### config.mk
export PLATFORM = ihp-sg13g2
export DESIGN_NAME = async_fifo_wr_ctrl_flat
export DESIGN_NICKNAME = d
export VERILOG_FILES = /design/src/rtl/async_fifo_wr_ctrl_if.sv /design/src/rtl/async_fifo_wr_ctrl.sv /design/src/flat_wrapper.sv
export SDC_FILE = /design/constraint.sdc
export NUM_CORES = 1
export LEC_CHECK = 0
export ABC_AREA = 1
export BUFFER_PORTS_ARGS = -buffer_cell sg13g2_buf_2
export CAP_MARGIN = 20
export CORE_AREA = 22 22 85 88
export DETAILED_ROUTE_END_ITERATION = 16
export DIE_AREA = 0 0 107 110
export GPL_TIMING_DRIVEN = 0
export PLACE_DENSITY_LB_ADDON = 0.12
export SLEW_MARGIN = 5
export SYNTH_ARGS = -nofsm -noshare
export SYNTH_HDL_FRONTEND = slang
export SYNTH_SLANG_ARGS = --single-unit
### constraint.sdc
create_clock -name CLK -period 1.35 [get_ports CLK]
set_input_delay 0.27 -clock CLK [delete_from_list [all_inputs] [get_ports CLK]]
set_output_delay 0.27 -clock CLK [all_outputs]
set_load 0.02 [all_outputs]
### src/rtl/async_fifo_wr_ctrl_if.sv
// -----------------------------------------------------------------------------
// async_fifo_wr_ctrl_if
//
// Purpose:
//   Bundles the write-side handshake and pointer signals of the async FIFO
//   write controller. The clock and reset stay outside as plain ports.
//
// Signals:
//   WR_INC       write request from the upstream producer
//   RD_PTR_SYNC  Gray read pointer, already synchronized into the write domain
//   WR_EN        memory write strobe
//   WR_ADDR      memory write address
//   WR_PTR_GRAY  registered Gray write pointer toward the read-domain synchronizer
//   FULL         registered full flag
//   AFULL        registered almost-full flag
//   WR_LEVEL     registered fill level (only when ASYNC_FIFO_WR_LEVEL_EN is defined)
//
// Modports:
//   master  the write controller (drives strobe, address, pointer and flags)
//   slave   the surrounding logic (drives request and synchronized read pointer)
// -----------------------------------------------------------------------------
interface async_fifo_wr_ctrl_if #(
   parameter int ADDR_WIDTH = 3
);
   logic                  WR_INC;
   logic [ADDR_WIDTH:0]   RD_PTR_SYNC;
   logic                  WR_EN;
   logic [ADDR_WIDTH-1:0] WR_ADDR;
   logic [ADDR_WIDTH:0]   WR_PTR_GRAY;
   logic                  FULL;
   logic                  AFULL;
`ifdef ASYNC_FIFO_WR_LEVEL_EN
   logic [ADDR_WIDTH:0]   WR_LEVEL;

   modport master (
      input  WR_INC,
      input  RD_PTR_SYNC,
      output WR_EN,
      output WR_ADDR,
      output WR_PTR_GRAY,
      output FULL,
      output AFULL,
      output WR_LEVEL
   );

   modport slave (
      output WR_INC,
      output RD_PTR_SYNC,
      input  WR_EN,
      input  WR_ADDR,
      input  WR_PTR_GRAY,
      input  FULL,
      input  AFULL,
      input  WR_LEVEL
   );
`else
   modport master (
      input  WR_INC,
      input  RD_PTR_SYNC,
      output WR_EN,
      output WR_ADDR,
      output WR_PTR_GRAY,
      output FULL,
      output AFULL
   );

   modport slave (
      output WR_INC,
      output RD_PTR_SYNC,
      input  WR_EN,
      input  WR_ADDR,
      input  WR_PTR_GRAY,
      input  FULL,
      input  AFULL
   );
`endif
endinterface

### src/rtl/async_fifo_wr_ctrl.sv
// -----------------------------------------------------------------------------
// async_fifo_wr_ctrl
//
// Purpose:
//   Write-domain pointer and flag controller of the async FIFO. Keeps the
//   binary write pointer, produces the memory write strobe/address, the
//   registered Gray write pointer for the read-domain synchronizer, and the
//   registered FULL / AFULL flags derived from the synchronized read pointer.
//
// Parameters:
//   ADDR_WIDTH    memory address width; depth = 2**ADDR_WIDTH, pointers are
//                 ADDR_WIDTH+1 bits wide
//   AFULL_THRESH  fill level at or above which AFULL asserts (1..2**ADDR_WIDTH)
//
// Ports:
//   CLK   write-domain clock
//   RST   asynchronous, active-low reset
//   bus   async_fifo_wr_ctrl_if.master (WR_INC, RD_PTR_SYNC in; WR_EN,
//         WR_ADDR, WR_PTR_GRAY, FULL, AFULL [, WR_LEVEL] out)
//
// Build option:
//   ASYNC_FIFO_WR_LEVEL_EN  when defined, adds the registered WR_LEVEL output
//                           (a copy of the next fill level, updated with FULL).
// -----------------------------------------------------------------------------
module async_fifo_wr_ctrl #(
   parameter int ADDR_WIDTH   = 3,
   parameter int AFULL_THRESH = 6
) (
   input  logic                  CLK,
   input  logic                  RST,
   async_fifo_wr_ctrl_if.master  bus
);

   localparam int              PW        = ADDR_WIDTH + 1;
   localparam logic [PW-1:0]   LP_THRESH = PW'(AFULL_THRESH);

   // Elaboration-time parameter sanity check.
   generate
      if (ADDR_WIDTH < 1) begin : g_bad_aw
         $error("async_fifo_wr_ctrl: ADDR_WIDTH must be >= 1");
      end
      if (AFULL_THRESH < 1 || AFULL_THRESH > (2 ** ADDR_WIDTH)) begin : g_bad_th
         $error("async_fifo_wr_ctrl: AFULL_THRESH out of range 1..2**ADDR_WIDTH");
      end
   endgenerate

   // State
   logic [PW-1:0] r_wr_bin;
   logic [PW-1:0] r_wr_gray;
   logic          r_full;
   logic          r_afull;

   // Next-state / combinational
   logic          w_wr_en;
   logic [PW-1:0] w_wr_bin_next;
   logic [PW-1:0] w_wr_gray_next;
   logic [PW-1:0] w_rd_bin;
   logic [PW-1:0] w_full_cmp;
   logic [PW-1:0] w_level_next;
   logic          w_full_next;
   logic          w_afull_next;

   // A request is only honoured while not full; a write attempted while full
   // is silently dropped and the pointer holds.
   assign w_wr_en        = bus.WR_INC & ~r_full;
   assign w_wr_bin_next  = r_wr_bin + {{(PW-1){1'b0}}, w_wr_en};
   assign w_wr_gray_next = w_wr_bin_next ^ (w_wr_bin_next >> 1);

   // Gray-to-binary of the synchronized read pointer: each binary bit is the
   // XOR of all Gray bits from the MSB down to that position.
   assign w_rd_bin[PW-1] = bus.RD_PTR_SYNC[PW-1];
   generate
      for (genvar gi = PW - 2; gi >= 0; gi--) begin : g_gray2bin
         assign w_rd_bin[gi] = w_rd_bin[gi+1] ^ bus.RD_PTR_SYNC[gi];
      end
   endgenerate

   // Full pattern in Gray space: the writer is exactly one lap ahead when its
   // two MSBs are the inverse of the reader's and the remaining bits match.
   assign w_full_cmp[PW-1:PW-2] = ~bus.RD_PTR_SYNC[PW-1:PW-2];
   generate
      if (ADDR_WIDTH >= 2) begin : g_full_low
         assign w_full_cmp[PW-3:0] = bus.RD_PTR_SYNC[PW-3:0];
      end
   endgenerate

   assign w_full_next = (w_wr_gray_next == w_full_cmp);

   // Modulo subtraction stays correct across pointer wrap because the
   // occupancy never exceeds the depth.
   assign w_level_next = w_wr_bin_next - w_rd_bin;
   assign w_afull_next = (w_level_next >= LP_THRESH);

   always_ff @(posedge CLK or negedge RST) begin
      if (!RST) begin
         r_wr_bin  <= '0;
         r_wr_gray <= '0;
         r_full    <= 1'b0;
         r_afull   <= 1'b0;
      end else begin
         r_wr_bin  <= w_wr_bin_next;
         r_wr_gray <= w_wr_gray_next;
         r_full    <= w_full_next;
         r_afull   <= w_afull_next;
      end
   end

`ifdef ASYNC_FIFO_WR_LEVEL_EN
   logic [PW-1:0] r_wr_level;

   always_ff @(posedge CLK or negedge RST) begin
      if (!RST) begin
         r_wr_level <= '0;
      end else begin
         r_wr_level <= w_level_next;
      end
   end

   assign bus.WR_LEVEL = r_wr_level;
`endif

   // WR_PTR_GRAY comes straight from its flop so the synchronizer only ever
   // sees single-bit transitions.
   assign bus.WR_EN       = w_wr_en;
   assign bus.WR_ADDR     = r_wr_bin[ADDR_WIDTH-1:0];
   assign bus.WR_PTR_GRAY = r_wr_gray;
   assign bus.FULL        = r_full;
   assign bus.AFULL       = r_afull;

endmodule

### src/flat_wrapper.sv
// flat-port wrapper written by rule: the top's interface ports become plain ports
module async_fifo_wr_ctrl_flat 
#(
   parameter int ADDR_WIDTH   = 3,
   parameter int AFULL_THRESH = 6
)
  (CLK, RST, bus_WR_INC, bus_RD_PTR_SYNC, bus_WR_EN, bus_WR_ADDR, bus_WR_PTR_GRAY, bus_FULL, bus_AFULL);
  async_fifo_wr_ctrl_if #(.ADDR_WIDTH(ADDR_WIDTH)) bus_i ();
  input  logic CLK;
  input  logic RST;
  input wire logic [$bits(bus_i.WR_INC)-1:0] bus_WR_INC;
  input wire logic [$bits(bus_i.RD_PTR_SYNC)-1:0] bus_RD_PTR_SYNC;
  output wire logic [$bits(bus_i.WR_EN)-1:0] bus_WR_EN;
  output wire logic [$bits(bus_i.WR_ADDR)-1:0] bus_WR_ADDR;
  output wire logic [$bits(bus_i.WR_PTR_GRAY)-1:0] bus_WR_PTR_GRAY;
  output wire logic [$bits(bus_i.FULL)-1:0] bus_FULL;
  output wire logic [$bits(bus_i.AFULL)-1:0] bus_AFULL;
  assign bus_i.WR_INC = bus_WR_INC;
  assign bus_i.RD_PTR_SYNC = bus_RD_PTR_SYNC;
  assign bus_WR_EN = bus_i.WR_EN;
  assign bus_WR_ADDR = bus_i.WR_ADDR;
  assign bus_WR_PTR_GRAY = bus_i.WR_PTR_GRAY;
  assign bus_FULL = bus_i.FULL;
  assign bus_AFULL = bus_i.AFULL;
  async_fifo_wr_ctrl #(.ADDR_WIDTH(ADDR_WIDTH), .AFULL_THRESH(AFULL_THRESH)) u_core (.CLK(CLK), .RST(RST), .bus(bus_i));
endmodule
After elaboration in Yosys (flattened, before gate mapping)
Index checks and enable logic that the tools add are counted.
- add/subtract/negate cells: 2
- multiply operators: 0
- divide/modulo/power cells: 0
- magnitude comparators: 1
- equality and inequality tests: 1
- shift operators: 0
- mux-type cells: 0
- bitwise gates (word level): 7
- reduce and logical (&&, ||, !) cells: 0
- operators with widths (cell ; count):
    4-bit by 1-bit adder with 4-bit output ; 1
    4-bit == test ; 1
    4-bit by 3-bit >= comparator with 1-bit output (second input constant) ; 1
    4-bit subtractor ; 1
    4-bit by 3-bit bitwise XOR with 4-bit output ; 1
    1-bit bitwise XOR ; 3
    2-bit inverter ; 1
    1-bit bitwise AND ; 1
    1-bit inverter ; 1
- bits in registers: 10
- bits in latches: 0
- bits in writable memories: 0
- memory bits (read-only): 0
- bits of input ports: 7
- output and inout port bits: 10
- memories kept: 0

Depth between registers and ports, before layout
Gate-level depths: netlist (run 1).
- word-level depth: 5
- depth in mapped cells: 12

Least setup slack after synthesis (run 1)
Ideal clock, no wire load.
- path type: input port to flip-flop
- from: input port bus_WR_INC
- to: register u_core.r_afull (netlist: u_core.bus.AFULL)
- arrival time: 0.971 ns
- path slack: 0.254 ns
- stages: 10
- path buffers: 0
- cells stage by stage: nand2_2 -> inv_4 -> nand4_1 -> nand2_2 -> xor2_1 -> inv_1 -> nand2_1 -> nand2_1 -> nand2_1 -> nand3_1
- word-level cells in the longest chain between the ends: 4
- ends and longest elaborated chain (what ; line ; source):
    start, declared ; flat_wrapper.sv:11 ; input wire logic [$bits(bus_i.WR_INC)-1:0] bus_WR_INC;
    1-bit bitwise AND ; async_fifo_wr_ctrl.sv:65 ; assign w_wr_en = bus.WR_INC & ~r_full;
    via bus_WR_EN ; flat_wrapper.sv:13 ; output wire logic [$bits(bus_i.WR_EN)-1:0] bus_WR_EN;
    4-bit by 1-bit adder with 4-bit output ; async_fifo_wr_ctrl.sv:66 ; assign w_wr_bin_next = r_wr_bin + {{(PW-1){1'b0}}, w_wr_en};
    4-bit subtractor ; async_fifo_wr_ctrl.sv:91 ; assign w_level_next = w_wr_bin_next - w_rd_bin;
    4-bit by 3-bit >= comparator with 1-bit output ; async_fifo_wr_ctrl.sv:92 ; assign w_afull_next = (w_level_next >= LP_THRESH);
    via u_core.w_afull_next ; async_fifo_wr_ctrl.sv:61 ; logic w_afull_next;
    end signal, assigned ; async_fifo_wr_ctrl.sv:104 ; r_afull <= w_afull_next;
    end, declared ; async_fifo_wr_ctrl.sv:51 ; logic r_afull;
The timed path passes the listed nets, and every way through them passes these cells.

Worst setup path in the final report (run 1)
- from: register u_core.r_full (netlist: u_core.bus.FULL)
- to: register u_core.r_full (netlist: u_core.bus.FULL)
- word-level cells in the longest chain between the ends: 5
- ends and longest elaborated chain (what ; line ; source):
    start, declared ; async_fifo_wr_ctrl.sv:50 ; logic r_full;
    start signal, assigned ; async_fifo_wr_ctrl.sv:103 ; r_full <= w_full_next;
    1-bit inverter ; async_fifo_wr_ctrl.sv:65 ;
    1-bit bitwise AND ; async_fifo_wr_ctrl.sv:65 ;
    4-bit by 1-bit adder with 4-bit output ; async_fifo_wr_ctrl.sv:66 ;
    via u_core.w_wr_bin_next[3] ; async_fifo_wr_ctrl.sv:55 ; logic [PW-1:0] w_wr_bin_next;
    4-bit by 3-bit bitwise XOR with 4-bit output ; async_fifo_wr_ctrl.sv:67 ; assign w_wr_gray_next = w_wr_bin_next ^ (w_wr_bin_next >> 1);
    4-bit == test ; async_fifo_wr_ctrl.sv:87 ; assign w_full_next = (w_wr_gray_next == w_full_cmp);
    via u_core.w_full_next ; async_fifo_wr_ctrl.sv:60 ; logic w_full_next;
The timed path passes the listed nets, and every way through them passes these cells.

==> metrics.md, run 1 <==
| Metric | Value |
|---|---|
| Pleak | `183 nW` |
| Gr ovfl total | `0` |
| Max-cap check violation count | `0` |
| Comb pwr share | `0.476` |
| Min-Delay Path Class | `in -> async` |
| Initial antenna violation count | `0` |
| # fillers | `293` |
| Cell area power density | `1160 nW/um^2` |
| Worst Skew | `0.00311 ns` |
| Fin cells | `85` |
| R2r setup slk | `0.16 ns` |
| Min Tclk post-route | `1.19 ns` |
| GR Util All Layers | `0.0244` |
| Final nets | `93` |
| WL/cell | `21.4 um` |
| Clock network fraction of design power | `0.079` |
| Switching Power | `0.473 mW` |
| Num CTS Buffers | `3` |
| Seq/Total Area, Yosys | `0.458` |
| RSZ-0062 raised after global routing | `no` |
| Clock Sinks | `9` |
| Tapcells | `0` |
| Antenna cells | `0` |
| Dpl ws | `0.0338 ns` |
| Post-CTS sizing | `0` |
| Commonest non-fill, non-tap cell in the layout | `buf_2` |
| Buffers added on ports | `16` |
| Initial core utilization | `0.238` |
| Pre-Repair DR Iteration Count | `4` |
| Final setup margin | `0.159 ns` |
| Core area | `4040 sq um` |
| Library cells used by synthesis | `12` |
| GR Util Metal3 | `0.0360` |
| Max-slew violations | `0` |
| Hold Buf Count CTS | `0` |
| Synth Register Bits | `9` |
| Io pins | `17` |
| Via count | `450` |
| Clock-pin slew on the worst setup and hold paths | `0.06 ns` |
| Initial drt markers | `5` |
| Vias/cell | `5.29` |
| Critical Path RT | `1.39 ns` |
| Mapped cell area | `962 sq um` |
| Synthesis Warnings | `1` |
| Worst-path fanout max | `3` |
| Synth Instances | `64` |
| Max-fanout violation count | `0` |
| Internal power | `0.862 mW` |
| Htree depth | `1` |
| Largest net degree at the start of global routing | `9` |
| Residual DRC | `0` |
| Kind of critical path | `reg -> reg` |
| Status | `complete, no violations` |
| Final hold violation count | `0` |
| Setup violators final | `0` |
| Number of global-route vias before repair | `476` |
| Syn Area/Cell | `15.0 sq um` |
| Commonest non-fill, non-tap cells in the layout | `buf_2, nand3_1, nand2_1` |
| Period utilization | `0.882` |
| Slew HR | `0.908` |
| Busiest layer in global routing | `Metal2` |
| Sw Share | `0.354` |
| Worst Setup End Kind | `flop` |
| VDD IR max | `0.00438 V` |
| Drt total wl | `1820 um` |
| Total Power | `1.34 mW` |
| Setup TNS | `0 ns` |
| First-pass GRT wire length | `2970 um` |
| Metal4 usage in global routing | `0` |
| # rows | `17` |
| Synthesized net count | `71` |
| CTS Buffer Depth | `2` |
| Worst Tran Pin Value | `0.231 ns` |
| Crit path launch type | `flop` |
| Fmax | `840 MHz` |
| Die ar. | `11800 sq um` |
| Final HPWL DP | `1550 um` |
| Die W | `107 um` |
| Layout area overhead | `19.2%` |
| Cells after DPL | `81` |
| Routability cong. | `0.474` |
| Storage element area | `441 sq um` |
| WHS | `0.270 ns` |
| Post-CTS setup buffers | `0` |
| Layout cell share with drive strength beyond 1 | `0.294` |
| Sequential share of power | `0.446` |
| Antenna Nets Post-Route | `0` |
| Clock latency on the worst-skew pair | `0.16 ns` |
| Clock root buffer | `buf_2` |
| Multi-input gate area | `450 sq um` |
| CTS tree | `built` |
| Crit path DAT | `1.23 ns` |
| Chip Height | `110 um` |
| Grt Metal2 use | `0.0645` |
[cell usage after synthesis, drive strengths merged]
master | n | area share
nor2 | 1 | 0.0075
nand2b | 1 | 0.0094
nand2 | 16 | 0.14
o21ai | 1 | 0.0094
xnor2 | 9 | 0.14
dfrbpq | 9 | 0.46
xor2 | 3 | 0.045
nand3 | 12 | 0.11
inv | 11 | 0.074
nand4 | 1 | 0.011
[power groups by stage]
stage               combinational (mW)  sequential (mW)  clock [mW]
floorplan                        0.385            0.668           0
global placement                 0.639            0.600           0
detailed placement               0.647            0.601           0
CTS                              0.649            0.596       0.108
global route                     0.720            0.604       0.119
finish                           0.635            0.595       0.105
[critical path, stage by stage (launching register included)]
cell and delay, ns:
dfrbpq_1 0.21, inv_4 0.03, nand2_2 0.07, inv_4 0.03, nand4_1 0.17, xnor2_1 0.18, xnor2_1 0.13, inv_1 0.07
nand3_1 0.12, nor2_1 0.06
[metal layers]
layer / up-vias / wire length, um
Metal4: 0 / 21
Metal3: 4 / 786
Metal2: 197 / 1010
Metal5: - / 0
Metal1: 249 / -
[sequential cells by signal, indices dropped and copies added, names as in the netlist]
signal                  cells
u_core.bus.AFULL            1
u_core.bus.FULL             1
u_core.r_wr_bin             4
u_core.bus.WR_PTR_GRAY      3
[cell type report]
| class | count | area share |
|---|---|---|
| clock buffers | 3 | 0.0237 |
| clock inverters | 1 | 0.00475 |
| flip-flops and latches | 9 | 0.384 |
| multi-input cells | 44 | 0.392 |
| inverters | 11 | 0.0617 |
| repair buffers | 17 | 0.133 |
[path summary, 6_finish.rpt]
kind / start / to / depth (start not counted)
setup / recovery: u_core.bus.FULL$_DFF_PN0_ / u_core.bus.FULL$_DFF_PN0_ / 9
min in group CLK: bus_RD_PTR_SYNC[2] / u_core.bus.FULL$_DFF_PN0_ / 3
max in group asynchronous: RST / u_core.bus.WR_PTR_GRAY[0]$_DFF_PN0_ / 2
hold / removal: RST / u_core.r_wr_bin[3]$_DFF_PN0_ / 1
hold reg to reg: u_core.r_wr_bin[3]$_DFF_PN0_ / u_core.bus.WR_PTR_GRAY[2]$_DFF_PN0_ / 1
setup reg to reg: u_core.bus.FULL$_DFF_PN0_ / u_core.bus.FULL$_DFF_PN0_ / 9
[through the flow]
stage	instance area (sq um)	utilization
floorplan	962	-
global placement	1110	0.274
detailed placement	1110	0.276
CTS	1150	0.284
global route	1150	0.284
finish	1150	0.284
[cell families (layout without fill, tap and decap cells)]
logic type | Yosys count | in the layout | synth area share
simple gates | 31 | 31 | 0.277
xor+xnor | 12 | 12 | 0.181
buf+inv | 11 | 32 | 0.0736
flops | 9 | 9 | 0.458
compound gates | 1 | 1 | 0.00943
No activity file was read; power rests on OpenSTA's default activity.
==> run 2, diff against run 1 <==
- PLACE_DENSITY_LB_ADDON: 0.12 -> 0.08
- clock period: 1.35 -> 1 ns (I/O delays scaled with it)
==> run 2 against run 1 <==
  * The run now ends with setup timing unresolved
  * Wire length shrank 1.6%
  * Flip-flop and latch count is the same
  * Critical path type unchanged
  * Highest routed layer is now Metal3
  * Global-route usage shrank 0.13 points
  * Sequential power grew 35%
  * Via count grew 0.44%
  * Setup slack lost 0.26 ns
==> metrics.md, run 2 (synthesis results as in run 1) <==
| Metric | Value |
|---|---|
| Status | `finished with violations` |
| Failing checks | `setup timing` |
| RSZ-0062 raised after global routing | `yes` |
| Multi-input gate area | `454 sq um (+0.81%)` |
| Hold Buf Count CTS | `0 (unchanged)` |
| Period utilization | `1.10 (+0.220)` |
| Clock-pin slew on the worst setup and hold paths | `0.05 ns (about the same)` |
| Layout area overhead | `26.2%` |
| Num CTS Buffers | `3 (unchanged)` |
| Commonest non-fill, non-tap cell in the layout | `buf_2` |
| Chip Height | `110 um (unchanged)` |
| Tapcells | `0 (unchanged)` |
| Critical Path RT | `1.04 ns (-0.35 ns)` |
| Max reg flops | `4 (unchanged)` |
| R2R Path End | `u_core.bus.FULL$_DFF_PN0_` |
| Setup violators final | `2 (+2)` |
| Kind of critical path | `reg -> reg` |
| Residual DRC | `0 (unchanged)` |
| CTS tree | `built` |
| Storage element area | `445 sq um (+0.82%)` |
| Worst Setup End Kind | `flop` |
| Max-slew violations | `0 (unchanged)` |
| Core area | `4040 sq um (unchanged)` |
| Post-route core utilization | `0.300 (+0.0166)` |
| Cells after DPL | `81 (unchanged)` |
| Buffers added on ports | `16 (unchanged)` |
| Initial core utilization | `0.238 (unchanged)` |
| Clock root buffer | `buf_2` |
| Crit path DAT | `1.14 ns (-0.09 ns)` |
| Fin cells | `93 (+9.4%)` |
| R2r setup slk | `-0.10 ns (-0.26 ns)` |
| Pleak | `177 nW (-3.0%)` |
| First-pass GRT wire length | `2830 um (-4.6%)` |
| Layout cell share with drive strength beyond 1 | `0.312 (+0.0177)` |
| Largest net degree at the start of global routing | `9 (unchanged)` |
| Via count | `452 (+0.44%)` |
| Fin area | `1210 sq um (+5.9%)` |
| Gr ovfl total | `0 (unchanged)` |
| Final hold violation count | `0 (unchanged)` |
| Antenna Nets Post-Route | `0 (unchanged)` |
| Antenna cells | `0 (unchanged)` |
| Slew HR | `0.908 (about the same)` |
| Worst Tran Pin Value | `0.230 ns (-0.000310 ns)` |
| Min-Delay Path Class | `in -> async` |
| R2r startpoint | `u_core.bus.FULL$_DFF_PN0_` |
| Fmax | `907 MHz (+8.1%)` |
| Vias/cell | `4.86 (-8.2%)` |
| Dpl ws | `-0.223 ns (-0.257 ns)` |
| Reg2Reg Depth | `10 (+1)` |
| Max-fanout violation count | `0 (unchanged)` |
| Cell area power density | `1550 nW/um^2 (+33%)` |
| Crit path launch type | `flop` |
| Worst Skew | `0.00170 ns (-0.00141 ns)` |
| Max-cap check violation count | `0 (unchanged)` |
| CTS Buffer Depth | `2 (unchanged)` |
| # fillers | `298 (+1.7%)` |
| Commonest non-fill, non-tap cells in the layout | `buf_2, nand3_1, nand2_1` |
| Io pins | `17 (unchanged)` |
| Post-Place Cell Area | `1120 sq um (+0.33%)` |
| GR Util All Layers | `0.0231 (-0.00126)` |
| Number of global-route vias before repair | `479 (+0.63%)` |
| Die ar. | `11800 sq um (unchanged)` |
| Final nets | `101 (+8.6%)` |
| Initial drt markers | `13 (+8)` |
| Biggest register | `u_core.r_wr_bin` |
| Min Tclk post-route | `1.10 ns (-0.0889 ns)` |
| VDD IR max | `0.00395 V (-10%)` |
| Die W | `107 um (unchanged)` |
| Drt total wl | `1790 um (-1.6%)` |
| Htree depth | `1 (unchanged)` |
| # rows | `17 (unchanged)` |
| Worst-path fanout max | `3 (unchanged)` |
| Routability cong. | `0.485 (+2.3%)` |
| Clock Sinks | `9 (unchanged)` |
| Final HPWL DP | `1500 um (-3.3%)` |
| WL/cell | `19.3 um (-10%)` |
| Clock latency on the worst-skew pair | `0.16 ns (about the same)` |
| Initial antenna violation count | `0 (unchanged)` |
| Pre-Repair DR Iteration Count | `3 (-1)` |
| Final setup margin | `-0.102 ns (-0.261 ns)` |
==> run 2: changes by cell type in the layout (fill, tap and decap cells not counted) <==
cell | before | now
buf_1 | 1 | 8
dfrbpq_1 | 9 | 7
dfrbpq_2 | 0 | 2
buf_2 | 19 | 20
nand2_1 | 12 | 11
nand2_2 | 4 | 5
==> run 2: layer usage <==
| layer | global-route usage | vias to the layer above | wire length [um] |
|---|---|---|---|
| Metal2 | 0.0511 | 185 | 902 |
| Metal1 | - | 267 | - |
| Metal4 | 0 | 0 | 0 |
| Metal3 | 0.0420 | 0 | 891 |
| Metal5 | 0 | - | 0 |
==> run 2: report_power, final <==
group	switching, mW	internal [mW]
logic	0.516	0.416
registers	0.0557	0.748
clock network	0.0783	0.0626
==> run 2: layout make-up <==
cell class,instances,share of cell area
Clock buffer,3,0.0224
Clock inverter,1,0.00448
Timing Repair Buffer,25,0.175
Multi-Input combinational cell,44,0.374
Inverter,11,0.0583
Sequential cell,9,0.366
==> run 2: per-stage QoR <==
step	hold WS [ns]	power (mW)	setup TNS (ns)
floorplan	0.297	1.43	-0.0931
global placement	0.336	1.69	-0.470
detailed placement	0.337	1.69	-0.486
CTS	0.199	1.88	-0.236
global route	0.185	2.03	-0.463
finish	0.206	1.88	-0.187
==> run 2: how the worst max path moves through the flow <==
stage | startpoint | end | slack (ns)
after floorplan | u_core.bus.FULL$_DFF_PN0_ | u_core.bus.AFULL$_DFF_PN0_ | -0.05
after global placement | bus_WR_INC | u_core.bus.FULL$_DFF_PN0_ | -0.22
after detailed placement | bus_RD_PTR_SYNC[3] | u_core.bus.AFULL$_DFF_PN0_ | -0.22
after CTS | u_core.bus.FULL$_DFF_PN0_ | u_core.bus.FULL$_DFF_PN0_ | -0.13
after global routing | u_core.bus.FULL$_DFF_PN0_ | u_core.bus.FULL$_DFF_PN0_ | -0.23
final | u_core.bus.FULL$_DFF_PN0_ | u_core.bus.FULL$_DFF_PN0_ | -0.10
==> run 2: worst max-delay path, stage by stage (launching register included) <==
cell and delay, ns:
dfrbpq_2 0.20, inv_4 0.03, nand2_2 0.07, inv_4 0.03
nand4_1 0.08, buf_2 0.11, xnor2_1 0.13, xnor2_1 0.13
inv_1 0.06, nand3_1 0.09, nor2_1 0.06
==> run 2: repair_timing <==
action,in CTS,in global routing
setup endpoints to repair,3,3
pin swaps,2,7
resized for setup,1,0
setup buffers,4,4
==> run 3, diff against run 2 <==
- CTS_BUF_LIST: not set -> sg13g2_buf_8
- SKIP_LAST_GASP: not set -> 1
==> run 3 against run 2 <==
  * The flow still finishes with violations (setup timing)
  * Register-to-register slack about the same
  * Wire length shrank 0.89%
  * Core utilization rose by 0.54 points
  * Combinational power is 3.2% lower
  * Flip-flop and latch count unchanged
  * Sequential share of layout area fell by 0.65 points
  * Worst hold slack gained 0.037 ns
  * Non-clock buffer count decreased by 3
  * Critical path depth decreased by 2
  * Clock skew shrank 0.0013 ns
  * Critical path type unchanged
  * Largest cell class unchanged
==> metrics.md, run 3 (synthesis results as in run 1) <==
| Metric | Value |
|---|---|
| Io pins | `17 (unchanged)` |
| Pre-Repair DR Iteration Count | `3 (unchanged)` |
| WL/cell | `19.8 um (+2.4%)` |
| RSZ-0062 raised after global routing | `yes` |
| Initial antenna violation count | `0 (unchanged)` |
| Slew HR | `0.910 (+0.00167)` |
| Clock latency on the worst-skew pair | `0.12 ns (-0.04 ns)` |
| Antenna Nets Post-Route | `0 (unchanged)` |
| Final HPWL DP | `1500 um (unchanged)` |
| Comb pwr share | `0.443 (-0.054)` |
| Setup violators final | `2 (unchanged)` |
| Total Power | `2.03 mW (+8.3%)` |
| Layout cell share with drive strength beyond 1 | `0.322 (+0.0104)` |
| Final setup margin | `-0.109 ns (-0.00713 ns)` |
| Worst Skew | `0.000400 ns (-0.00130 ns)` |
| Reg2Reg Depth | `8 (-2)` |
| Die ar. | `11800 sq um (unchanged)` |
| Num CTS Buffers | `3 (unchanged)` |
| Min-Delay Path Class | `in -> async` |
| WHS | `0.243 ns (+0.0374 ns)` |
| R2r startpoint | `u_core.r_wr_bin[0]$_DFF_PN0_` |
| Post-Place Cell Area | `1120 sq um (unchanged)` |
| VDD IR max | `0.00373 V (-5.5%)` |
| Internal power | `1.37 mW (+12%)` |
| Initial core utilization | `0.238 (unchanged)` |
| Layout area overhead | `28.5%` |
| First-pass GRT wire length | `2780 um (-1.8%)` |
| Tapcells | `0 (unchanged)` |
| Buffers added on ports | `16 (unchanged)` |
| Sequential share of power | `0.400 (-0.028)` |
| Core area | `4040 sq um (unchanged)` |
| Number of global-route vias before repair | `478 (-0.21%)` |
| Routability cong. | `0.485 (unchanged)` |
| R2r setup slk | `-0.11 ns (about the same)` |
| Clock root buffer | `buf_8` |
| Clock network fraction of design power | `0.157 (+0.082)` |
| Metal4 usage in global routing | `0 (unchanged)` |
| Max-fanout violation count | `0 (unchanged)` |
| GR Util All Layers | `0.0228 (-0.000270)` |
| Cell area power density | `1640 nW/um^2 (+6.4%)` |
| Pleak | `178 nW (+0.22%)` |
| Fin cells | `90 (-3.2%)` |
| GR Util Metal3 | `0.0417 (-0.000318)` |
| Commonest non-fill, non-tap cells in the layout | `buf_2, nand3_1, nand2_1` |
| Post-route core utilization | `0.306 (+0.00539)` |
| Failing checks | `setup timing` |
| Period utilization | `1.11 (+0.00713)` |
| Crit path DAT | `1.11 ns (-0.03 ns)` |
| Switching Power | `0.660 mW (+1.6%)` |
| Htree depth | `1 (unchanged)` |
| Max-slew violations | `0 (unchanged)` |
| Crit path launch type | `flop` |
| Final nets | `98 (-3.0%)` |
| R2R Path End | `u_core.bus.AFULL$_DFF_PN0_` |
| Drt total wl | `1780 um (-0.89%)` |
| Busiest layer in global routing | `Metal2` |
| Worst-path fanout max | `5 (+2)` |
| Sw Share | `0.325 (-0.0215)` |
| Fmax | `901 MHz (-0.64%)` |
| Largest net degree at the start of global routing | `9 (unchanged)` |
| Biggest register | `u_core.r_wr_bin` |
| Residual DRC | `0 (unchanged)` |
| Initial drt markers | `14 (+1)` |
| Max reg flops | `4 (unchanged)` |
| Commonest non-fill, non-tap cell in the layout | `buf_2` |
| Dpl ws | `-0.223 ns (unchanged)` |
| Fin area | `1240 sq um (+1.8%)` |
| Antenna cells | `0 (unchanged)` |
| Final hold violation count | `0 (unchanged)` |
| Die W | `107 um (unchanged)` |
| Worst Setup End Kind | `flop` |
| Chip Height | `110 um (unchanged)` |
| Gr ovfl total | `0 (unchanged)` |
| # rows | `17 (unchanged)` |
| Max-cap check violation count | `0 (unchanged)` |
| Min Tclk post-route | `1.11 ns (+0.00713 ns)` |
| Cells after DPL | `81 (unchanged)` |
| Clock Sinks | `9 (unchanged)` |
| Vias/cell | `5.06 (+4.0%)` |
| Setup TNS | `-0.200 ns (-0.0125 ns)` |
| Critical Path RT | `1.00 ns (-0.04 ns)` |
| Grt Metal2 use | `0.0502 (-0.000817)` |
| Worst Tran Pin Value | `0.226 ns (-0.00420 ns)` |
| Kind of critical path | `reg -> reg` |
| Status | `finished with violations` |
| CTS Buffer Depth | `2 (unchanged)` |
| Via count | `455 (+0.66%)` |
| Clock-pin slew on the worst setup and hold paths | `0.02 ns (-0.03 ns)` |
| CTS tree | `built` |
==> run 3: cell types whose count changed in the layout (fill, tap and decap cells not counted) <==
cell | previous run | this run
buf_1 | 8 | 5
buf_8 | 0 | 3
buf_2 | 20 | 17
==> run 3: worst max path at each step <==
stage          slack, ns                    endpoint                          from
2_1_floorplan      -0.05  u_core.bus.AFULL$_DFF_PN0_     u_core.bus.FULL$_DFF_PN0_
3_3_place_gp       -0.22   u_core.bus.FULL$_DFF_PN0_                    bus_WR_INC
3_5_place_dp       -0.22  u_core.bus.AFULL$_DFF_PN0_            bus_RD_PTR_SYNC[3]
4_1_cts            -0.12   u_core.bus.FULL$_DFF_PN0_     u_core.bus.FULL$_DFF_PN0_
5_1_grt            -0.22  u_core.bus.AFULL$_DFF_PN0_  u_core.r_wr_bin[0]$_DFF_PN0_
6_report           -0.11  u_core.bus.AFULL$_DFF_PN0_  u_core.r_wr_bin[0]$_DFF_PN0_
==> run 3: routing by layer <==
layer,vias up,routed length (um)
Metal3,0,890
Metal2,193,888
Metal1,262,-
Metal4,0,0
Metal5,-,0
==> run 3: final cells by class <==
class	count	area [sq um]
fill	295	2810
multi-input combinational	44	454
sequential	9	445
timing repair buffer	22	191
clock buffer	3	70.8
inverter	11	70.8
clock inverter	1	5.44
==> run 3: timing repair <==
| action | CTS | global route |
|---|---|---|
| pin swaps | 2 | 2 |
| hold buffers | 0 | 0 |
| endpoints found under the setup margin | 2 | 3 |
| setup buffers | 3 | 2 |
| resized for setup | 1 | 0 |
| gates cloned | 0 | 0 |
==> run 3: critical path, cell delays in order (launching register included) <==
cell      delay, ns
dfrbpq_2       0.20
nand3_1        0.09
xor2_1         0.16
xnor2_1        0.16
nand2_1        0.10
buf_1          0.08
nand3_1        0.04
nand3_1        0.10
nand3_1        0.06
==> run 3: power groups by stage <==
stage | sequential (mW) | clock (mW) | combinational (mW)
after floorplan | 0.907 | 0 | 0.522
after global placement | 0.815 | 0 | 0.871
after CTS | 0.814 | 0.324 | 0.914
after detailed placement | 0.817 | 0 | 0.871
after global routing | 0.826 | 0.341 | 1.02
final | 0.812 | 0.319 | 0.901
